**src/rtl/stp_fsm_pkg.sv**
```systemverilog
// Shared definitions for the store-polynomial (STP) writer and the evaluate
// (EVP) reader: state encoding, status codes, slot geometry and a log2 helper.
package stp_fsm_pkg;

    // State encoding, kept as plain constants so EVP can decode the same values.
    localparam logic [2:0] ST_IDLE     = 3'd0;
    localparam logic [2:0] ST_START    = 3'd1;
    localparam logic [2:0] ST_CHECK_N  = 3'd2;
    localparam logic [2:0] ST_RD_COEFF = 3'd3;
    localparam logic [2:0] ST_WR_COEFF = 3'd4;
    localparam logic [2:0] ST_WR_N     = 3'd5;
    localparam logic [2:0] ST_ERROR    = 3'd6;
    localparam logic [2:0] ST_END      = 3'd7;

    typedef enum logic [2:0] {
        IDLE     = ST_IDLE,
        START    = ST_START,
        CHECK_N  = ST_CHECK_N,
        RD_COEFF = ST_RD_COEFF,
        WR_COEFF = ST_WR_COEFF,
        WR_N     = ST_WR_N,
        ERROR    = ST_ERROR,
        END      = ST_END
    } stp_state_t;

    // Result codes reported on status.
    localparam logic [31:0] STATUS_OK    = 32'd0;
    localparam logic [31:0] STATUS_BAD_N = 32'd2;
    localparam logic [31:0] STATUS_NONE  = 32'hFFFF_FFFF;

    // Slot geometry: one slot holds coefficients 0..MAX_DEGREE.
    localparam int          SLOT_SIZE  = 11;
    localparam int          MAX_DEGREE = SLOT_SIZE - 1;

    // Degree value that marks a slot as not holding a valid polynomial.
    localparam logic [4:0]  N_INVALID  = 5'b11111;

    // Ceiling log2, used for pointer widths (log2(1024) = 10).
    function automatic int log2(input int value);
        int w;
        w = 0;
        for (int i = 0; i < 31; i++) begin
            if ((1 << i) < value) w = i + 1;
        end
        return w;
    endfunction

endpackage

```
**src/rtl/stp_fsm.sv**
```systemverilog
// Store-polynomial writer: copies N+1 coefficients from the input data buffer
// into a slot of the S RAM and commits the degree into the N RAM. The slot is
// invalidated (N=31) before any coefficient write and only committed after
// the last one, so a reader never sees a half-written slot as valid.
module stp_fsm
    import stp_fsm_pkg::*;
#(
    parameter int buffer_size = 1024,
    parameter int slot_size   = SLOT_SIZE,
    parameter int max_degree  = MAX_DEGREE,
    localparam int AW         = log2(buffer_size)
) (
    input  logic          clk,
    input  logic          rst,
    input  logic          start_stp,
    input  logic [2:0]    A,
    input  logic [4:0]    N_in,
    input  logic [15:0]   ram_out_data,
    input  logic [AW-1:0] rd_addr_data,
    output logic          en_rd_data,
    output logic [AW-1:0] rd_addr_data_updated,
    output logic          en_wr_S,
    output logic [6:0]    wr_addr_S,
    output logic [15:0]   wr_data_S,
    output logic          en_wr_N,
    output logic [2:0]    wr_addr_N,
    output logic [4:0]    wr_data_N,
    output logic          done_stp,
    output logic [31:0]   status
);

    stp_state_t    state, state_next;
    logic [2:0]    a_q;
    logic [4:0]    n_q;
    logic [3:0]    idx;
    logic          last_coeff;
    logic          bad_degree;
    logic [AW-1:0] ptr_next;

    assign last_coeff = ({1'b0, idx} == n_q);
    assign bad_degree = (n_q > 5'(max_degree));

    // Buffer pointer advance; explicit wrap so non-power-of-two depths work.
    assign ptr_next = (rd_addr_data_updated == AW'(buffer_size - 1)) ? '0
                    : rd_addr_data_updated + AW'(1);

    // Slot base plus coefficient index; max 7*11+10 = 87 fits in 7 bits.
    assign wr_addr_S = 7'({4'b0, a_q} * 7'(slot_size)) + {3'b0, idx};

    // Buffer read data lands in WR_COEFF and goes straight to the S RAM.
    assign wr_data_S = ram_out_data;

    // State register.
    always_ff @(posedge clk or posedge rst) begin
        if (rst) state <= IDLE;
        else     state <= state_next;
    end

    // Next-state logic and Moore output decode.
    always_comb begin
        state_next = state;
        en_rd_data = 1'b0;
        en_wr_S    = 1'b0;
        en_wr_N    = 1'b0;
        wr_addr_N  = a_q;
        wr_data_N  = n_q;
        done_stp   = 1'b0;
        case (state)
            IDLE: begin
                if (start_stp) state_next = START;
            end
            START: begin
                // Invalidate the target slot before touching its coefficients;
                // A_q is not loaded yet, so the address comes from the input.
                en_wr_N    = 1'b1;
                wr_addr_N  = A;
                wr_data_N  = N_INVALID;
                state_next = CHECK_N;
            end
            CHECK_N: begin
                state_next = bad_degree ? ERROR : RD_COEFF;
            end
            RD_COEFF: begin
                en_rd_data = 1'b1;
                state_next = WR_COEFF;
            end
            WR_COEFF: begin
                en_wr_S    = 1'b1;
                state_next = last_coeff ? WR_N : RD_COEFF;
            end
            WR_N: begin
                // Commit: the real degree replaces the invalid marker.
                en_wr_N    = 1'b1;
                wr_addr_N  = a_q;
                wr_data_N  = n_q;
                state_next = END;
            end
            ERROR: begin
                state_next = END;
            end
            END: begin
                done_stp   = 1'b1;
                state_next = IDLE;
            end
            default: state_next = IDLE;
        endcase
    end

    // Request latches, coefficient index, buffer pointer and status.
    always_ff @(posedge clk or posedge rst) begin
        if (rst) begin
            a_q                  <= '0;
            n_q                  <= '0;
            idx                  <= '0;
            rd_addr_data_updated <= '0;
            status               <= STATUS_NONE;
        end else begin
            case (state)
                START: begin
                    a_q                  <= A;
                    n_q                  <= N_in;
                    idx                  <= '0;
                    rd_addr_data_updated <= rd_addr_data;
                    status               <= STATUS_NONE;
                end
                WR_COEFF: begin
                    rd_addr_data_updated <= ptr_next;
                    // Hold idx on the last coefficient so it never passes max_degree.
                    if (!last_coeff) idx <= idx + 4'd1;
                end
                WR_N:    status <= STATUS_OK;
                ERROR:   status <= STATUS_BAD_N;
                default: ;
            endcase
        end
    end

endmodule

```
**config.mk**
```make
export PLATFORM = asap7
export DESIGN_NAME = stp_fsm
export DESIGN_NICKNAME = d
export VERILOG_FILES = /design/src/rtl/stp_fsm_pkg.sv /design/src/rtl/stp_fsm.sv
export SDC_FILE = /design/constraint.sdc
export NUM_CORES = 1
export LEC_CHECK = 0
export BUFFER_PORTS_ARGS = -buffer_cell BUFx2_ASAP7_75t_R
export CORE_ASPECT_RATIO = 0.5
export CORE_MARGIN = 3
export CORE_UTILIZATION = 51
export CORNER = TC
export CTS_CLUSTER_DIAMETER = 25
export DETAILED_ROUTE_END_ITERATION = 10
export GPL_TIMING_DRIVEN = 1
export MAX_ROUTING_LAYER = M5
export PLACE_DENSITY_LB_ADDON = 0.05
export SLEW_MARGIN = 20
export SYNTH_ARGS = -nofsm -noshare
export SYNTH_HDL_FRONTEND = slang
export SYNTH_SLANG_ARGS = --single-unit
```
**constraint.sdc**
```tcl
# times in ps, capacitances in fF
create_clock -name clk -period 550 [get_ports clk]
set_input_delay 82.5 -clock clk [delete_from_list [all_inputs] [get_ports clk]]
set_output_delay 82.5 -clock clk [all_outputs]
set_load 2 [all_outputs]
```
**asap7_excerpts/config.mk**
```make
# From asap7/config.mk (excerpt)
# The design's config.mk overrides what is set with ?=.
export DONT_USE_CELLS          = *x1p*_ASAP7* *xp*_ASAP7*
export DONT_USE_CELLS          += SDF* ICG*
export PLACE_DENSITY ?= 0.60
export MIN_ROUTING_LAYER       ?= M2
export MIN_CLK_ROUTING_LAYER   ?= M4
export MAX_ROUTING_LAYER       ?= M7
```
**asap7_excerpts/tech.lef**
```lef
# From asap7/lef/asap7_tech_1x_201209.lef (excerpt)
LAYER M1
  TYPE ROUTING ;
  DIRECTION VERTICAL ;
  PITCH 0.036 ;
  WIDTH 0.018 ;
END M1
LAYER M2
  TYPE ROUTING ;
  DIRECTION HORIZONTAL ;
  WIDTH 0.018 ;
  PITCH 0.045 0.036 ;
END M2
LAYER M3
  TYPE ROUTING ;
  DIRECTION VERTICAL ;
  PITCH 0.036 ;
  WIDTH 0.018 ;
END M3
LAYER M4
  TYPE ROUTING ;
  DIRECTION HORIZONTAL ;
  PITCH 0.048 ;
  WIDTH 0.024 ;
END M4
LAYER M5
  TYPE ROUTING ;
  DIRECTION VERTICAL ;
  PITCH 0.048 ;
  WIDTH 0.024 ;
END M5
LAYER M6
  TYPE ROUTING ;
  DIRECTION HORIZONTAL ;
  PITCH 0.064 ;
  WIDTH 0.032 ;
END M6
LAYER M7
  TYPE ROUTING ;
  DIRECTION VERTICAL ;
  PITCH 0.064 ;
  WIDTH 0.032 ;
  TYPE ROUTING ;
  DIRECTION VERTICAL ;
END M7
# From asap7/lef/asap7sc7p5t_28_R_1x_220121a.lef (excerpt)
SITE asap7sc7p5t
  CLASS CORE ;
  SIZE 0.054 BY 0.270 ;
END asap7sc7p5t
```
**asap7_excerpts/setRC.tcl**
```tcl
# From asap7/setRC.tcl (excerpt)
# Resistance in kohm and capacitance in fF, per um of wire. Final timing uses extracted values instead.
set_layer_rc -layer M2 -resistance 4.62311E-02 -capacitance 1.84542E-01
set_layer_rc -layer M3 -resistance 3.63251E-02 -capacitance 1.53955E-01
set_layer_rc -layer M4 -resistance 2.03083E-02 -capacitance 1.89434E-01
set_layer_rc -layer M5 -resistance 1.93005E-02 -capacitance 1.71593E-01
set_layer_rc -layer M6 -resistance 1.18619E-02 -capacitance 1.76146E-01
set_layer_rc -layer M7 -resistance 1.25311E-02 -capacitance 1.47030E-01
set_wire_rc -signal -resistance 3.23151E-02 -capacitance 1.73323E-01
set_wire_rc -clock -resistance 5.13971E-02 -capacitance 1.44549E-01
```
**asap7_excerpts/cells.lib**
```liberty
/* An excerpt, not the whole library; the values are those that the flow read. It holds, for a
   selection of cell families, the type with the most total area after synthesis of run 1. Some
   cells of the worst setup path after synthesis of run 1 are included. Delay tables are given for
   some arcs of that path, cut to the rows and columns near its slews and loads. Where several
   tables fit an arc's edges, the slowest sets its delay; tables that set no delay on this path are
   left out. Units and nominal conditions, the same in each file, are given once. Other cells,
   attributes and tables are omitted. */
/* asap7/lib/NLDM/asap7sc7p5t_AO_RVT_TT_nldm_211120.lib.gz */
library (asap7sc7p5t_AO_RVT_TT_nldm_211120) {
  delay_model : table_lookup;
  capacitive_load_unit (1,ff);
  leakage_power_unit : "1pW";
  time_unit : "1ps";
  voltage_unit : "1V";
  nom_temperature : 25;
  nom_voltage : 0.7;
  operating_conditions (PVT_0P7V_25C) {
    process : 1;
    temperature : 25;
    voltage : 0.7;
  }
  lu_table_template (delay_template_7x7_x1) {
    variable_1 : input_net_transition;
    variable_2 : total_output_net_capacitance;
  }
  cell (AO21x1_ASAP7_75t_R) {
    area : 0.08748;
    leakage_power () {
      value : 121.333;
    }
    pin (Y) {
      direction : output;
      function : "(A1 * A2) + (B)";
      timing () {
        related_pin : "A2";
        timing_sense : positive_unate;
        timing_type : combinational;
        cell_fall (delay_template_7x7_x1) {
          index_1 ("5, 10");
          index_2 ("0.72, 1.44, 2.88");
          values ( \
            "18.8993, 21.9158, 27.1458", \
            "20.3209, 23.341, 28.467" \
          );
        }
      }
    }
    pin (A1) {
      direction : input;
      capacitance : 0.556025;
      rise_capacitance : 0.556025;
      fall_capacitance : 0.547479;
    }
    pin (A2) {
      direction : input;
      capacitance : 0.57002;
      rise_capacitance : 0.57002;
      fall_capacitance : 0.56961;
    }
    pin (B) {
      direction : input;
      capacitance : 0.570737;
      rise_capacitance : 0.56451;
      fall_capacitance : 0.570737;
    }
  }
}
/* asap7/lib/NLDM/asap7sc7p5t_INVBUF_RVT_TT_nldm_220122.lib.gz */
library (asap7sc7p5t_INVBUF_RVT_TT_nldm_211120) {
  lu_table_template (delay_template_7x7_x1) {
    variable_1 : input_net_transition;
    variable_2 : total_output_net_capacitance;
  }
  cell (BUFx2_ASAP7_75t_R) {
    area : 0.0729;
    leakage_power () {
      value : 136.426;
    }
    pin (Y) {
      direction : output;
      function : "A";
      timing () {
        related_pin : "A";
        timing_sense : positive_unate;
        timing_type : combinational;
        cell_fall (delay_template_7x7_x1) {
          index_1 ("10, 20");
          index_2 ("5.76, 11.52");
          values ( \
            "28.4881, 38.1668", \
            "32.0155, 41.7962" \
          );
        }
      }
    }
    pin (A) {
      direction : input;
      capacitance : 0.534279;
      rise_capacitance : 0.534279;
      fall_capacitance : 0.53423;
    }
  }
  cell (INVx1_ASAP7_75t_R) {
    area : 0.04374;
    pin (Y) {
      direction : output;
      function : "!A";
      timing () {
        related_pin : "A";
        timing_sense : negative_unate;
        timing_type : combinational;
        cell_fall (delay_template_7x7_x1) {
          index_1 ("40, 80");
          index_2 ("1.44, 2.88");
          values ( \
            "17.8226, 24.5832", \
            "23.7179, 33.1966" \
          );
        }
      }
    }
    pin (A) {
      direction : input;
      capacitance : 0.619928;
      rise_capacitance : 0.619928;
      fall_capacitance : 0.619647;
    }
  }
}
/* asap7/lib/NLDM/asap7sc7p5t_OA_RVT_TT_nldm_211120.lib.gz */
library (asap7sc7p5t_OA_RVT_TT_nldm_211120) {
  cell (OA21x2_ASAP7_75t_R) {
    area : 0.10206;
    leakage_power () {
      value : 177.822;
    }
    pin (Y) {
      direction : output;
      function : "(A1 * B) + (A2 * B)";
    }
    pin (A1) {
      direction : input;
      capacitance : 0.554684;
      rise_capacitance : 0.547145;
      fall_capacitance : 0.554684;
    }
    pin (A2) {
      direction : input;
      capacitance : 0.584891;
      rise_capacitance : 0.583924;
      fall_capacitance : 0.584891;
    }
    pin (B) {
      direction : input;
      capacitance : 0.572654;
      rise_capacitance : 0.572654;
      fall_capacitance : 0.565111;
    }
  }
}
/* asap7/lib/NLDM/asap7sc7p5t_SEQ_RVT_TT_nldm_220123.lib */
library (asap7sc7p5t_SEQ_RVT_TT_nldm_220123) {
  lu_table_template (delay_template_7x7) {
    variable_1 : input_net_transition;
    variable_2 : total_output_net_capacitance;
  }
  cell (DFFASRHQNx1_ASAP7_75t_R) {
    area : 0.37908;
    leakage_power () {
      value : 288.555;
    }
    pin (QN) {
      direction : output;
      function : "IQN";
      timing () {
        related_pin : "CLK";
        timing_sense : non_unate;
        timing_type : rising_edge;
        cell_fall (delay_template_7x7) {
          index_1 ("5, 10");
          index_2 ("0.72, 1.44");
          values ( \
            "52.3163, 58.133", \
            "54.0278, 59.8579" \
          );
        }
      }
    }
    pin (CLK) {
      direction : input;
      capacitance : 0.462899;
      rise_capacitance : 0.462899;
      fall_capacitance : 0.461096;
    }
    pin (D) {
      direction : input;
      capacitance : 0.561679;
      rise_capacitance : 0.561679;
      fall_capacitance : 0.558755;
    }
    pin (RESETN) {
      direction : input;
      capacitance : 0.73979;
      rise_capacitance : 0.73979;
      fall_capacitance : 0.737324;
    }
    pin (SETN) {
      direction : input;
      capacitance : 1.07945;
      rise_capacitance : 1.07724;
      fall_capacitance : 1.07945;
    }
    ff (IQN,IQNN) {
      clear : "!SETN";
      clocked_on : "CLK";
      next_state : "!D";
      preset : "!RESETN";
    }
  }
}
/* asap7/lib/NLDM/asap7sc7p5t_SIMPLE_RVT_TT_nldm_211120.lib.gz */
library (asap7sc7p5t_SIMPLE_RVT_TT_nldm_211120) {
  lu_table_template (delay_template_7x7_x1) {
    variable_1 : input_net_transition;
    variable_2 : total_output_net_capacitance;
  }
  cell (AND2x2_ASAP7_75t_R) {
    area : 0.08748;
    pin (Y) {
      direction : output;
      function : "(A * B)";
      timing () {
        related_pin : "B";
        timing_sense : positive_unate;
        timing_type : combinational;
        cell_rise (delay_template_7x7_x1) {
          index_1 ("10, 20, 40, 80");
          index_2 ("1.44, 2.88, 5.76");
          values ( \
            "21.042, 24.6474, 30.9179", \
            "24.0901, 27.6689, 33.958", \
            "29.1856, 32.8519, 39.2134", \
            "35.9253, 39.6315, 46.0417" \
          );
        }
      }
    }
    pin (A) {
      direction : input;
      capacitance : 0.483326;
      rise_capacitance : 0.483326;
      fall_capacitance : 0.470103;
    }
    pin (B) {
      direction : input;
      capacitance : 0.526322;
      rise_capacitance : 0.526025;
      fall_capacitance : 0.526322;
    }
  }
  cell (FAx1_ASAP7_75t_R) {
    area : 0.20412;
    pin (CON) {
      direction : output;
      function : "(!A * !B) + (!A * !CI) + (!B * !CI)";
      timing () {
        related_pin : "B";
        timing_sense : negative_unate;
        timing_type : combinational;
        when : "(!A * CI)";
        cell_rise (delay_template_7x7_x1) {
          index_1 ("10, 20");
          index_2 ("1.44, 2.88, 5.76");
          values ( \
            "27.8644, 39.2851, 61.7625", \
            "31.0582, 42.4856, 65.0766" \
          );
        }
      }
    }
    pin (SN) {
      direction : output;
      function : "(A * B * !CI) + (A * !B * CI) + (!A * B * CI) + (!A * !B * !CI)";
    }
    pin (A) {
      direction : input;
      capacitance : 1.82696;
      rise_capacitance : 1.82329;
      fall_capacitance : 1.82696;
    }
    pin (B) {
      direction : input;
      capacitance : 1.99671;
      rise_capacitance : 1.99586;
      fall_capacitance : 1.99671;
    }
    pin (CI) {
      direction : input;
      capacitance : 1.49446;
      rise_capacitance : 1.4923;
      fall_capacitance : 1.49446;
    }
  }
  cell (XNOR2x2_ASAP7_75t_R) {
    area : 0.16038;
    leakage_power () {
      value : 236.537;
    }
    pin (Y) {
      direction : output;
      function : "(A * B) + (!A * !B)";
      timing () {
        related_pin : "A";
        timing_sense : negative_unate;
        timing_type : combinational;
        when : "!B";
        cell_fall (delay_template_7x7_x1) {
          index_1 ("10, 20, 40");
          index_2 ("1.44, 2.88");
          values ( \
            "35.4331, 39.0641", \
            "38.5392, 42.1549", \
            "43.2003, 46.8208" \
          );
        }
      }
    }
    pin (A) {
      direction : input;
      capacitance : 0.972655;
      rise_capacitance : 0.968393;
      fall_capacitance : 0.972655;
    }
    pin (B) {
      direction : input;
      capacitance : 0.940348;
      rise_capacitance : 0.940348;
      fall_capacitance : 0.83577;
    }
  }
}
```
# == Use of the excerpt's cells after synthesis of run 1 ==
# synth_cells_by_type
cell,count,total_area_um2
DFFASRHQNx1,27,10.235
BUFx2,52,3.791
AO21x1,21,1.837
OA21x2,15,1.531
XNOR2x2,7,1.123
INVx1,25,1.094
AND2x2,11,0.962
FAx1,2,0.408
other types (31),90,10.250
all cells,250,31.230

# == Cell delays on the worst setup path before layout of run 1 ==
# No wires, ideal clock.
# synth_path_start
kind,reg2out
launch_clock_arrival_ps,0.0
# synth_path_arcs
cell,pins,edge_in_out,input_slew_ps,fanout,output_load_fF,cell_delay_ps
DFFASRHQNx1,CLK to QN,rise to fall,0.0,1,0.53,49.1
BUFx2,A to Y,fall to fall,19.5,8,5.92,32.1
INVx1,A to Y,fall to rise,24.3,5,2.59,21.4
AND2x2,B to Y,rise to rise,27.8,2,1.52,26.3
XNOR2x2,A to Y,rise to fall,12.6,1,2.00,37.7
FAx1,B to CON,fall to rise,13.9,4,2.66,38.8
INVx1,A to Y,rise to fall,65.3,2,2.45,27.5
MAJx2,C to Y,fall to fall,31.0,1,0.57,32.3
AO21x1,A2 to Y,fall to fall,9.5,1,0.57,19.5
AO21x1,A2 to Y,fall to fall,9.2,1,2.00,25.1
# synth_path_end
arrival_ps,309.8
t_required_ps,467.5
setup_slack_ps,157.7

==> results of run 1 <==
==> state kept, by name (all words and copies together), names as in the netlist <==
register / cells
status: 2
a_q: 3
n_q: 5
idx: 4
rd_addr_data_updated: 10
state: 3
==> kinds of logic after synthesis <==
| group | Yosys count | synth area share, % |
|---|---|---|
| adder cells (fa/ha/maj) | 6 | 2.99 |
| AO/OA/AOI/OAI | 62 | 22.1 |
| other | 1 | 0.140 |
| buffers and inverters | 89 | 20.1 |
| flip-flops | 27 | 32.8 |
| AND/OR/NAND/NOR | 55 | 16.7 |
| XOR/XNOR | 10 | 5.14 |
==> cell usage after synthesis <==
master	n
AND2x2	11
AND3x1	7
AND3x2	1
AND4x1	1
AND5x2	1
AO211x2	1
AO21x1	21
AO21x2	1
AO221x1	1
AO32x1	3
AOI211x1	1
AOI21x1	5
AOI221x1	3
AOI22x1	1
BUFx2	52
BUFx3	1
BUFx4f	2
BUFx6f	5
DFFASRHQNx1	27
FAx1	2
INVx1	25
INVx2	1
INVx3	2
INVx8	1
MAJx2	4
NAND2x1	9
NAND2x2	1
NOR2x1	5
OA211x2	4
OA21x2	15
OA22x2	1
OAI21x1	5
OR2x2	5
OR2x6	1
OR3x1	11
OR4x1	2
TIEHIx1	1
XNOR2x2	7
XOR2x2	3
==> area by class of cell <==
class                      count  share of cell area [%]
clock buffer                   4                    1.07
inverter                      29                    4.09
multi-input combinational    133                    41.6
sequential                    27                    29.0
tap                           38                    3.14
tie                           27                    3.35
timing repair buffer          84                    17.8
==> critical path: cells and delay by family (launching register included) <==
family	cells	cell delay, ps
AND/OR/NAND/NOR	1	31
flip-flops	1	93
buffers and inverters	3	93
adder cells (fa/ha/maj)	2	75
XOR/XNOR	1	38
AO/OA/AOI/OAI	2	35
==> metrics by stage <==
step	instances	cell area, um2	util (%)	setup WS [ps]
after floorplan	276	32.4	-	158
after global placement	336	34.6	61.3	116
after detailed placement	336	34.6	61.3	108
after CTS	340	35.0	61.9	44.0
after global routing	342	35.3	62.5	26.2
final	342	35.3	62.5	46.0
==> per-layer routing <==
metal / GRT usage [%] / share of wire (%) / vias to the layer above
M2: 9.34 / 35 / 1140
M4: 3.01 / 14 / 71
M7: - / 0 / -
M6: - / 0 / 0
M5: 1.41 / 6.0 / 0
M1: - / - / 852
M3: 8.73 / 45 / 151
==> power by group <==
| group | leakage, nW | internal [mW] | total, mW | switching, mW |
|---|---|---|---|---|
| Clock | 0.426 | 0.0118 | 0.0291 | 0.0173 |
| Sequential | 4.78 | 0.100 | 0.149 | 0.0487 |
| Combinational | 20.5 | 0.186 | 0.369 | 0.183 |
==> worst paths after layout <==
path / from / endpoint / slack (ps) / cells after the start
setup / recovery: a_q[1] / wr_addr_S[6] / 46 / 9
hold / removal: rst / rd_addr_data_updated[9] / 29 / 2
setup reg to reg: state[1] / idx[3] / 188 / 6
hold reg to reg: rd_addr_data_updated[1] / rd_addr_data_updated[1] / 64 / 1
max in group asynchronous: rst / status[30] / 430 / 4
min in group clk: rd_addr_data[5] / rd_addr_data_updated[5] / 44 / 2
==> report_table.html, run 1 <==
<table>
<tr><th>Metric</th><th>Value</th></tr>
<tr><th colspan="2">Layout</th></tr>
<tr><td>Area taken by flip-flops and latches</td><td>10.2 um2</td></tr>
<tr><td>Fraction of final layout cells with drive strength greater than 1</td><td>between 40% and 50%</td></tr>
<tr><td>Most common cell after layout, fill and taps aside</td><td>BUFx2</td></tr>
<tr><td>Ant. Diodes</td><td>0</td></tr>
<tr><td>Most used cells in the layout excluding fill and tap cells</td><td>BUFx2 (82), DFFASRHQNx1 (27), TIEHIx1 (27)</td></tr>
<tr><td>Area of combinational cells with multiple inputs</td><td>between 10 and 15 um2</td></tr>
<tr><td>Filler cell count</td><td>321</td></tr>
<tr><td>Area growth from synthesis to final layout</td><td>13.0%</td></tr>
<tr><td>Net count reported at finish</td><td>344</td></tr>
<tr><th colspan="2">Setup path</th></tr>
<tr><td>Worst stage delay on the critical path</td><td>93 ps</td></tr>
<tr><td>Type of the worst setup path</td><td>reg2out</td></tr>
<tr><td>Type of element capturing the critical path</td><td>output port</td></tr>
<tr><td>Worst endpoint required time</td><td>468 ps</td></tr>
<tr><td>Worst EP arrival</td><td>around 420 ps</td></tr>
<tr><td>List of cells traversed by the critical path</td><td>INVx1 -&gt; AND2x2 -&gt; XNOR2x2 -&gt; FAx1 -&gt; INVx1 -&gt; FAx1 -&gt; AO21x1 -&gt; AOI21x1 -&gt; BUFx2</td></tr>
<tr><td>Critical Path Fanout Max</td><td>8</td></tr>
<tr><td>Startpoint kind of the worst setup timing path</td><td>flip-flop</td></tr>
<tr><td>Slowest-stage cell, CP</td><td>DFFASRHQNx1</td></tr>
<tr><th colspan="2">STA</th></tr>
<tr><td>Slew at the pin closest to its max-slew limit</td><td>between 150 and 200 ps</td></tr>
<tr><td>Post-route minimum period</td><td>504 ps</td></tr>
<tr><td>Final Hold Fails</td><td>0</td></tr>
<tr><td>Slew Limit Fails</td><td>0</td></tr>
<tr><td>Number of setup violations in the final report</td><td>0</td></tr>
<tr><td>Hold Slack</td><td>about 29 ps</td></tr>
<tr><td>Final Cycle Share</td><td>between 90% and 100%</td></tr>
<tr><td>Achievable clock frequency</td><td>around 2000 MHz</td></tr>
<tr><td>Fin Setup TNS</td><td>0 ps</td></tr>
<tr><td>Relative slew slack</td><td>a little under half</td></tr>
<tr><td>Skew final</td><td>between 2 and 3 ps</td></tr>
<tr><td>Setup repair after global routing missed its margin</td><td>false</td></tr>
<tr><th colspan="2">Pwr</th></tr>
<tr><td>Total power divided by cell area</td><td>~15,000 nW/um2</td></tr>
<tr><td>Total design power</td><td>~0.55 mW</td></tr>
<tr><td>Leakage Power</td><td>~26 nW</td></tr>
<tr><td>Largest vdd supply drop</td><td>~7.3 mV</td></tr>
<tr><th colspan="2">Global routing</th></tr>
<tr><td>Total global routing overflow</td><td>0</td></tr>
<tr><td>Largest net degree at the start of global routing</td><td>32</td></tr>
<tr><td>Tot GR Track Use</td><td>~6.0%</td></tr>
<tr><td>Vias in the first global route</td><td>2,126</td></tr>
<tr><td>Wire length of the first global-routing pass</td><td>1180 um</td></tr>
<tr><th colspan="2">Routing</th></tr>
<tr><td>Detail Route M4 WL</td><td>about 110 um</td></tr>
<tr><td>Remaining number of nets flagged by the antenna check after routing</td><td>0</td></tr>
<tr><td>Aggregate routed wire length</td><td>between 700 and 800 um</td></tr>
<tr><td>Routed vias</td><td>~2,200</td></tr>
<tr><td>DRC errors left</td><td>0</td></tr>
<tr><td>Iteration-0 DRC count of the detailed router</td><td>56</td></tr>
<tr><td>Wire length on M2</td><td>between 200 and 300 um</td></tr>
<tr><td>Routed WL per cell</td><td>roughly 2.2 um</td></tr>
<tr><td>Pre-antenna DRT Iters</td><td>3</td></tr>
<tr><td>Detail-routed via count per cell</td><td>6.47</td></tr>
<tr><td>Wire length on M3</td><td>roughly 340 um</td></tr>
<tr><th colspan="2">Clock tree</th></tr>
<tr><td>Number of levels the H-tree was split into</td><td>1</td></tr>
<tr><td>Clock network latency to the later pin of the worst-skew pair</td><td>between 50 and 60 ps</td></tr>
<tr><td>TritonCTS sink count</td><td>27</td></tr>
<tr><td>Clock root buffer</td><td>BUFx4</td></tr>
<tr><td>Buffer count from post-CTS setup fixing</td><td>0</td></tr>
<tr><td># hold bufs at CTS</td><td>0</td></tr>
<tr><td>Clock transition at the registers of the reported paths</td><td>about 29 ps</td></tr>
<tr><td>Clock tree from TritonCTS</td><td>done</td></tr>
<tr><td>Number of buffers created by CTS</td><td>3</td></tr>
<tr><td>Number of gates given a new drive strength after cts</td><td>0</td></tr>
<tr><td>Max Buffers Root-to-Sink</td><td>2</td></tr>
<tr><th colspan="2">Logic synthesis</th></tr>
<tr><td>Count of distinct cell types in the synthesized netlist</td><td>39</td></tr>
<tr><td>Post-Syn Area per Cell</td><td>between 0.1 and 0.15 um2</td></tr>
<tr><td>Fraction of synthesized cell area taken by the top area cell type</td><td>32.8%</td></tr>
<tr><td>Register area share after synthesis</td><td>roughly 33%</td></tr>
<tr><td>Leading area contributor after synthesis</td><td>DFFASRHQNx1</td></tr>
<tr><td>Leading cell types by total area after synthesis</td><td>DFFASRHQNx1 (33%), BUFx2 (12%), AO21x1 (5.9%)</td></tr>
<tr><td>Synthesized instance count</td><td>250</td></tr>
<tr><td>Count of warnings emitted by yosys</td><td>1</td></tr>
<tr><td>Summed instance area of the synthesized netlist</td><td>31.2 um2</td></tr>
<tr><td>Number of register bits inferred by synthesis</td><td>27</td></tr>
<tr><th colspan="2">Status</th></tr>
<tr><td>Result of the run</td><td>finished, final reports clean</td></tr>
<tr><th colspan="2">Run</th></tr>
<tr><td>Count of maximum capacitance violations</td><td>0</td></tr>
<tr><th colspan="2">Die</th></tr>
<tr><td>Die Outline Area</td><td>about 200 um2</td></tr>
<tr><td>Core footprint</td><td>roughly 57 um2</td></tr>
<tr><td>Number of top-level pins</td><td>roughly 110</td></tr>
<tr><td>Die Span Y</td><td>11.5 um</td></tr>
<tr><td>Row count</td><td>19</td></tr>
<tr><td>Initial core utilization</td><td>a little under three fifths</td></tr>
<tr><td>Horizontal die dimension</td><td>17.1 um</td></tr>
<tr><th colspan="2">Placement</th></tr>
<tr><td>GP Congestion</td><td>just under 0.6</td></tr>
<tr><td>Number of input and output port buffers inserted</td><td>between 80 and 90</td></tr>
<tr><td>Post-DP HPWL</td><td>approximately 640 um</td></tr>
<tr><th colspan="2">Hold path</th></tr>
<tr><td>Worst hold path type</td><td>in2async</td></tr>
</table>
No activity file was read; power rests on OpenSTA's default activity.
==> inputs of run 2 (changes only) <==
--- a/config.mk
+++ b/config.mk
@@ -8,14 +8,13 @@
 export BUFFER_PORTS_ARGS = -buffer_cell BUFx2_ASAP7_75t_R
 export CORE_ASPECT_RATIO = 0.5
 export CORE_MARGIN = 3
-export CORE_UTILIZATION = 51
+export CORE_UTILIZATION = 40
 export CORNER = TC
 export CTS_CLUSTER_DIAMETER = 25
 export DETAILED_ROUTE_END_ITERATION = 10
 export GPL_TIMING_DRIVEN = 1
 export MAX_ROUTING_LAYER = M5
 export PLACE_DENSITY_LB_ADDON = 0.05
-export SLEW_MARGIN = 20
 export SYNTH_ARGS = -nofsm -noshare
 export SYNTH_HDL_FRONTEND = slang
 export SYNTH_SLANG_ARGS = --single-unit
==> run 2 against run 1 <==
Via count grew 2.8%. Non-clock buffer count decreased by 2. Power is 0.27% lower. Wire length grew 2.3%. Flip-flop and latch count did not move. Die area grew 15%.
==> report_table.html, run 2 (synthesis gave the netlist of run 1 again) <==
<table>
<tr><th>Metric</th><th>Value</th></tr>
<tr><th colspan="2">Status</th></tr>
<tr><td>Result of the run</td><td>finished, final reports clean</td></tr>
<tr><th colspan="2">Global routing</th></tr>
<tr><td>Largest net degree at the start of global routing</td><td>32 (unchanged)</td></tr>
<tr><td>Tot GR Track Use</td><td>5.34% (-0.63 points)</td></tr>
<tr><td>Wire length of the first global-routing pass</td><td>1180 um (about the same)</td></tr>
<tr><td>Vias in the first global route</td><td>2,120 (-0.28%)</td></tr>
<tr><td>Total global routing overflow</td><td>0 (unchanged)</td></tr>
<tr><th colspan="2">Layout</th></tr>
<tr><td>Most common cell after layout, fill and taps aside</td><td>BUFx2</td></tr>
<tr><td>Max reg flops</td><td>10 (unchanged)</td></tr>
<tr><td>Net count reported at finish</td><td>342 (-0.58%)</td></tr>
<tr><td>Most used cells in the layout excluding fill and tap cells</td><td>BUFx2 (82), DFFASRHQNx1 (27), TIEHIx1 (27)</td></tr>
<tr><td>Registers with the most flip-flops</td><td>rd_addr_data_updated: 10 flops, n_q: 5 flops, idx: 4 flops</td></tr>
<tr><td>Fraction of final layout cells with drive strength greater than 1</td><td>48.3% (-0.34 points)</td></tr>
<tr><td>Ant. Diodes</td><td>0 (unchanged)</td></tr>
<tr><td>Final Instance Count excl. Fillers</td><td>346 (+1.2%)</td></tr>
<tr><td>Biggest register</td><td>rd_addr_data_updated</td></tr>
<tr><td>Area growth from synthesis to final layout</td><td>12.7%</td></tr>
<tr><th colspan="2">STA</th></tr>
<tr><td>Slew Limit Fails</td><td>0 (unchanged)</td></tr>
<tr><td>Post-route minimum period</td><td>507 ps (+2.82 ps)</td></tr>
<tr><td>Slew at the pin closest to its max-slew limit</td><td>246 ps (+77.2 ps)</td></tr>
<tr><td>Fin Setup TNS</td><td>0 ps (unchanged)</td></tr>
<tr><td>Final Cycle Share</td><td>92.1% (+0.51 points)</td></tr>
<tr><td>Relative slew slack</td><td>23.2% (-24 points)</td></tr>
<tr><td>Skew final</td><td>3.62 ps (+1.03 ps)</td></tr>
<tr><td>Achievable clock frequency</td><td>1970 MHz (-0.56%)</td></tr>
<tr><td>Number of setup violations in the final report</td><td>0 (unchanged)</td></tr>
<tr><td>Final Hold Fails</td><td>0 (unchanged)</td></tr>
<tr><td>Hold Slack</td><td>42.7 ps (+13.9 ps)</td></tr>
<tr><td>Setup repair after global routing missed its margin</td><td>false</td></tr>
<tr><th colspan="2">Setup path</th></tr>
<tr><td>List of cells traversed by the critical path</td><td>INVx1 -&gt; AND2x2 -&gt; XNOR2x2 -&gt; FAx1 -&gt; INVx1 -&gt; FAx1 -&gt; AO21x1 -&gt; AOI21x1 -&gt; BUFx2</td></tr>
<tr><td>Type of the worst setup path</td><td>reg2out</td></tr>
<tr><td>Worst stage delay on the critical path</td><td>92 ps (about the same)</td></tr>
<tr><td>Cell family with most CP delay</td><td>buffers and inverters</td></tr>
<tr><td>Worst endpoint required time</td><td>468 ps (about the same)</td></tr>
<tr><td>Slowest-stage cell, CP</td><td>DFFASRHQNx1</td></tr>
<tr><td>Total buffers and inverters traversed by the critical path</td><td>3 (unchanged)</td></tr>
<tr><td>Startpoint kind of the worst setup timing path</td><td>flip-flop</td></tr>
<tr><td>Critical Path Fanout Max</td><td>8 (unchanged)</td></tr>
<tr><td>Worst EP arrival</td><td>424 ps (+3 ps)</td></tr>
<tr><td>Worst r2r src</td><td>state[1]</td></tr>
<tr><td>Worst setup path start</td><td>a_q[1]</td></tr>
<tr><td>Type of element capturing the critical path</td><td>output port</td></tr>
<tr><th colspan="2">Placement</th></tr>
<tr><td>Placed instance count</td><td>342 (+1.8%)</td></tr>
<tr><td>Post-DP HPWL</td><td>658 um (+2.2%)</td></tr>
<tr><td>GP Congestion</td><td>0.565 (-3.4%)</td></tr>
<tr><td>Number of input and output port buffers inserted</td><td>81 (unchanged)</td></tr>
<tr><th colspan="2">Routing</th></tr>
<tr><td>DRC errors left</td><td>0 (unchanged)</td></tr>
<tr><td>Routed vias</td><td>2,276 (+2.8%)</td></tr>
<tr><td>Pre-antenna DRT Iters</td><td>4 (+1)</td></tr>
<tr><td>Aggregate routed wire length</td><td>784 um (+2.3%)</td></tr>
<tr><td>Routed WL per cell</td><td>2.27 um (+1.2%)</td></tr>
<tr><td>Iteration-0 DRC count of the detailed router</td><td>67 (+20%)</td></tr>
<tr><td>Remaining number of nets flagged by the antenna check after routing</td><td>0 (unchanged)</td></tr>
<tr><td>Detail-routed via count per cell</td><td>6.58 (+1.6%)</td></tr>
<tr><th colspan="2">Clock tree</th></tr>
<tr><td>Clock tree from TritonCTS</td><td>done</td></tr>
<tr><td>Max Buffers Root-to-Sink</td><td>2 (unchanged)</td></tr>
<tr><td>Clock root buffer</td><td>BUFx4</td></tr>
<tr><td>Number of gates given a new drive strength after cts</td><td>0 (unchanged)</td></tr>
<tr><td>TritonCTS sink count</td><td>27 (unchanged)</td></tr>
<tr><td>Number of levels the H-tree was split into</td><td>1 (unchanged)</td></tr>
<tr><td># hold bufs at CTS</td><td>0 (unchanged)</td></tr>
<tr><td>Clock network latency to the later pin of the worst-skew pair</td><td>55 ps (about the same)</td></tr>
<tr><td>Buffer count from post-CTS setup fixing</td><td>0 (unchanged)</td></tr>
<tr><td>Number of buffers created by CTS</td><td>3 (unchanged)</td></tr>
<tr><td>Clock transition at the registers of the reported paths</td><td>29 ps (about the same)</td></tr>
<tr><th colspan="2">Pwr</th></tr>
<tr><td>Largest vdd supply drop</td><td>3.90 mV (-47%)</td></tr>
<tr><td>Leakage Power</td><td>25.3 nW (-1.6%)</td></tr>
<tr><td>Total power divided by cell area</td><td>15,500 nW/um2 (about the same)</td></tr>
<tr><td>Total design power</td><td>0.546 mW (-0.27%)</td></tr>
<tr><th colspan="2">Hold path</th></tr>
<tr><td>Worst Min Path Start</td><td>rd_addr_data[5]</td></tr>
<tr><td>Worst hold path type</td><td>in2reg</td></tr>
<tr><th colspan="2">Die</th></tr>
<tr><td>Core footprint</td><td>73.8 um2 (+31%)</td></tr>
<tr><td>Die Outline Area</td><td>227 um2 (+15%)</td></tr>
<tr><td>Initial core utilization</td><td>42.3% (-13 points)</td></tr>
<tr><td>Number of top-level pins</td><td>114 (unchanged)</td></tr>
<tr><td>Die Span Y</td><td>12.2 um (+6.2%)</td></tr>
<tr><td>Horizontal die dimension</td><td>18.5 um (+8.4%)</td></tr>
<tr><td>Row count</td><td>22 (+3)</td></tr>
<tr><th colspan="2">Run</th></tr>
<tr><td>Count of maximum capacitance violations</td><td>0 (unchanged)</td></tr>
</table>
## run 2: cell types whose count changed in the layout (fill, tap and decap cells not counted)
cell,delta
BUFx6f,-2
## run 2: final cells by class
type	instances	area, um2
clock buffer	4	0.379
fill	420	38.6
inverter	29	1.44
multi-input combinational	133	14.7
sequential	27	10.2
tap	44	1.28
tie	27	1.18
timing repair buffer	82	5.99
## run 2: power breakdown
part           leakage, nW  total, mW  switching, mW  internal, mW
Sequential            4.78      0.149         0.0490         0.100
Combinational         20.1      0.367          0.181         0.186
Clock                0.426     0.0295         0.0177        0.0118
## run 2: metal layers
layer / GRT usage [%] / up-vias / wire length, um
M7: - / - / 0
M5: 1.20 / 0 / 45
M6: - / 0 / 0
M4: 2.90 / 70 / 98
M2: 7.82 / 1217 / 280
M3: 8.12 / 141 / 359
M1: - / 848 / -
## run 2: worst paths after layout
path	end	slack, ps	depth (start not counted)
max	wr_addr_S[6]	43	9
min	rd_addr_data_updated[5]	43	2
max reg2reg	idx[3]	172	6
min reg2reg	rd_addr_data_updated[1]	65	1
max in group asynchronous	status[30]	373	2
min in group asynchronous	rd_addr_data_updated[9]	83	2
## run 2: per-stage QoR
stage | setup WS [ps] | util, % | instance area, um2
after CTS | 43.1 | 47.7 | 35.2
final | 43.2 | 47.7 | 35.2
after global placement | 114 | 47.2 | 34.8
after floorplan | 158 | - | 32.4
after global routing | 24.9 | 47.7 | 35.2
after detailed placement | 109 | 47.2 | 34.8
==> inputs of run 3 (changes only) <==
--- a/config.mk
+++ b/config.mk
@@ -8,9 +8,10 @@
 export BUFFER_PORTS_ARGS = -buffer_cell BUFx2_ASAP7_75t_R
 export CORE_ASPECT_RATIO = 0.5
 export CORE_MARGIN = 3
-export CORE_UTILIZATION = 40
+export CORE_UTILIZATION = 53
 export CORNER = TC
 export CTS_CLUSTER_DIAMETER = 25
+export CTS_CLUSTER_SIZE = 14
 export DETAILED_ROUTE_END_ITERATION = 10
 export GPL_TIMING_DRIVEN = 1
 export MAX_ROUTING_LAYER = M5
==> run 3 against run 2 <==
Wire length decreased by 3.6%. Sequential power hardly changed. Sequential share of layout area increased by 0.15 points. Worst hold slack about the same. Largest cell class unchanged. Highest routed layer unchanged.
==> report_table.html, run 3 (synthesis gave the netlist of run 1 again) <==
<table>
<tr><th>Metric</th><th>Value</th></tr>
<tr><th colspan="2">Routing</th></tr>
<tr><td>Pre-antenna DRT Iters</td><td>4 (unchanged)</td></tr>
<tr><td>Remaining number of nets flagged by the antenna check after routing</td><td>0 (unchanged)</td></tr>
<tr><td>DRC errors left</td><td>0 (unchanged)</td></tr>
<tr><td>Detail-routed via count per cell</td><td>6.55 (-0.43%)</td></tr>
<tr><td>Iteration-0 DRC count of the detailed router</td><td>60 (-10%)</td></tr>
<tr><td>Routed vias</td><td>2,227 (-2.2%)</td></tr>
<tr><td>Routed WL per cell</td><td>2.22 um (-1.9%)</td></tr>
<tr><td>Aggregate routed wire length</td><td>756 um (-3.6%)</td></tr>
<tr><th colspan="2">Die</th></tr>
<tr><td>Initial core utilization</td><td>56.4% (+14 points)</td></tr>
<tr><td>Horizontal die dimension</td><td>16.9 um (-8.9%)</td></tr>
<tr><td>Die Outline Area</td><td>193 um2 (-15%)</td></tr>
<tr><td>Die Span Y</td><td>11.4 um (-6.7%)</td></tr>
<tr><td>Row count</td><td>19 (-14%)</td></tr>
<tr><td>Number of top-level pins</td><td>114 (unchanged)</td></tr>
<tr><td>Core footprint</td><td>55.4 um2 (-25%)</td></tr>
<tr><th colspan="2">Global routing</th></tr>
<tr><td>Largest net degree at the start of global routing</td><td>32 (unchanged)</td></tr>
<tr><td>Vias in the first global route</td><td>2,116 (-0.19%)</td></tr>
<tr><td>Tot GR Track Use</td><td>5.91% (+0.57 points)</td></tr>
<tr><td>Total global routing overflow</td><td>0 (unchanged)</td></tr>
<tr><td>Wire length of the first global-routing pass</td><td>1140 um (-2.9%)</td></tr>
<tr><th colspan="2">Placement</th></tr>
<tr><td>GP Congestion</td><td>0.599 (+6.1%)</td></tr>
<tr><td>Post-DP HPWL</td><td>640 um (-2.7%)</td></tr>
<tr><td>Number of input and output port buffers inserted</td><td>81 (unchanged)</td></tr>
<tr><th colspan="2">Run</th></tr>
<tr><td>Count of maximum capacitance violations</td><td>0 (unchanged)</td></tr>
<tr><th colspan="2">Layout</th></tr>
<tr><td>Net count reported at finish</td><td>342 (unchanged)</td></tr>
<tr><td>Max reg flops</td><td>10 (unchanged)</td></tr>
<tr><td>Fraction of final layout cells with drive strength greater than 1</td><td>48.3% (unchanged)</td></tr>
<tr><td>Most common cell after layout, fill and taps aside</td><td>BUFx2</td></tr>
<tr><td>Most used cells in the layout excluding fill and tap cells</td><td>BUFx2 (82), DFFASRHQNx1 (27), TIEHIx1 (27)</td></tr>
<tr><td>Area growth from synthesis to final layout</td><td>12.1%</td></tr>
<tr><td>Registers with the most flip-flops</td><td>rd_addr_data_updated: 10 flops, n_q: 5 flops, idx: 4 flops</td></tr>
<tr><td>Biggest register</td><td>rd_addr_data_updated</td></tr>
<tr><td>Ant. Diodes</td><td>0 (unchanged)</td></tr>
<tr><th colspan="2">Clock tree</th></tr>
<tr><td>Buffer count from post-CTS setup fixing</td><td>0 (unchanged)</td></tr>
<tr><td>Clock network latency to the later pin of the worst-skew pair</td><td>55 ps (about the same)</td></tr>
<tr><td>Max Buffers Root-to-Sink</td><td>2 (unchanged)</td></tr>
<tr><td>Clock tree from TritonCTS</td><td>done</td></tr>
<tr><td>Number of levels the H-tree was split into</td><td>1 (unchanged)</td></tr>
<tr><td># hold bufs at CTS</td><td>0 (unchanged)</td></tr>
<tr><td>TritonCTS sink count</td><td>27 (unchanged)</td></tr>
<tr><td>Number of buffers created by CTS</td><td>3 (unchanged)</td></tr>
<tr><td>Clock root buffer</td><td>BUFx4</td></tr>
<tr><td>Number of gates given a new drive strength after cts</td><td>0 (unchanged)</td></tr>
<tr><td>Clock transition at the registers of the reported paths</td><td>29 ps (about the same)</td></tr>
<tr><th colspan="2">STA</th></tr>
<tr><td>Fin Setup TNS</td><td>0 ps (unchanged)</td></tr>
<tr><td>Skew final</td><td>2.78 ps (-0.849 ps)</td></tr>
<tr><td>Number of setup violations in the final report</td><td>0 (unchanged)</td></tr>
<tr><td>Relative slew slack</td><td>25.6% (+2.4 points)</td></tr>
<tr><td>Post-route minimum period</td><td>508 ps (+0.804 ps)</td></tr>
<tr><td>Final Hold Fails</td><td>0 (unchanged)</td></tr>
<tr><td>Final Cycle Share</td><td>92.3% (+0.15 points)</td></tr>
<tr><td>Setup repair after global routing missed its margin</td><td>false</td></tr>
<tr><td>Slew Limit Fails</td><td>0 (unchanged)</td></tr>
<tr><td>Hold Slack</td><td>42.7 ps (-0.00180 ps)</td></tr>
<tr><td>Slew at the pin closest to its max-slew limit</td><td>238 ps (-7.61 ps)</td></tr>
<tr><td>Achievable clock frequency</td><td>1970 MHz (-0.16%)</td></tr>
<tr><th colspan="2">Hold path</th></tr>
<tr><td>Worst hold path type</td><td>in2reg</td></tr>
<tr><th colspan="2">Setup path</th></tr>
<tr><td>Worst EP arrival</td><td>425 ps (about the same)</td></tr>
<tr><td>Worst stage delay on the critical path</td><td>92 ps (about the same)</td></tr>
<tr><td>Critical Path Fanout Max</td><td>8 (unchanged)</td></tr>
<tr><td>List of cells traversed by the critical path</td><td>INVx1 -&gt; AND2x2 -&gt; XNOR2x2 -&gt; FAx1 -&gt; INVx1 -&gt; FAx1 -&gt; AO21x1 -&gt; AOI21x1 -&gt; BUFx2</td></tr>
<tr><td>Type of the worst setup path</td><td>reg2out</td></tr>
<tr><td>Startpoint kind of the worst setup timing path</td><td>flip-flop</td></tr>
<tr><td>Slowest-stage cell, CP</td><td>DFFASRHQNx1</td></tr>
<tr><td>Total buffers and inverters traversed by the critical path</td><td>3 (unchanged)</td></tr>
<tr><td>Type of element capturing the critical path</td><td>output port</td></tr>
<tr><td>Worst endpoint required time</td><td>468 ps (about the same)</td></tr>
<tr><td>Cell family with most CP delay</td><td>buffers and inverters</td></tr>
<tr><th colspan="2">Pwr</th></tr>
<tr><td>Total power divided by cell area</td><td>15,600 nW/um2 (+0.70%)</td></tr>
<tr><td>Largest vdd supply drop</td><td>7.57 mV (+94%)</td></tr>
<tr><td>Leakage Power</td><td>25.3 nW (about the same)</td></tr>
<tr><th colspan="2">Status</th></tr>
<tr><td>Result of the run</td><td>finished, final reports clean</td></tr>
</table>
## run 3: metal layers
layer | vias to the layer above | global-route usage (%) | part of all wire (%) | wire, um
M1 | 848 | - | - | -
M2 | 1170 | 8.59 | 35 | 267
M3 | 142 | 8.71 | 44 | 334
M4 | 67 | 3.45 | 14 | 109
M5 | 0 | 1.57 | 6.0 | 45
M6 | 0 | - | 0 | 0
M7 | - | - | 0 | 0
## run 3: through the flow
stage | power, mW | utilization (%) | instance area (um2) | std cells | setup slack [ps]
floorplan | 0.459 | - | 32.4 | 276 | 158
CTS | 0.555 | 63.2 | 35.0 | 340 | 45.5
global placement | 0.523 | 62.5 | 34.6 | 336 | 117
finish | 0.547 | 63.2 | 35.0 | 340 | 42.4
detailed placement | 0.527 | 62.5 | 34.6 | 336 | 109
global route | 0.575 | 63.2 | 35.0 | 340 | 28.9
## run 3: worst reg2reg max path: cells and delay by family, from the launching register on
kind,cells,stage delay [ps]
flops,1,99
simple gates,4,160
compound gates,1,22
buf+inv,2,79
## run 3: cell type report
type | count | area [um2]
Tap cell | 38 | 1.11
Inverter | 29 | 1.44
Fill cell | 313 | 20.4
Sequential cell | 27 | 10.2
Clock buffer | 4 | 0.379
Multi-Input combinational cell | 133 | 14.7
Tie cell | 27 | 1.18
Timing Repair Buffer | 82 | 5.99
## run 3: path summary, 6_finish.rpt
kind	start	end	slack, ps	depth (start not counted)
min	rd_addr_data[5]	rd_addr_data_updated[5]	43	2
min reg2reg	rd_addr_data_updated[1]	rd_addr_data_updated[1]	64	1
max reg2reg	state[1]	idx[1]	176	7
max in group asynchronous	rst	status[30]	376	2
min in group asynchronous	rst	rd_addr_data_updated[9]	82	2
max	a_q[1]	wr_addr_S[6]	42	9
## run 3: power breakdown
group          internal, mW  total, mW  switching (mW)
logic                 0.186      0.368           0.183
clock network        0.0118     0.0294          0.0177
registers             0.100      0.149          0.0489
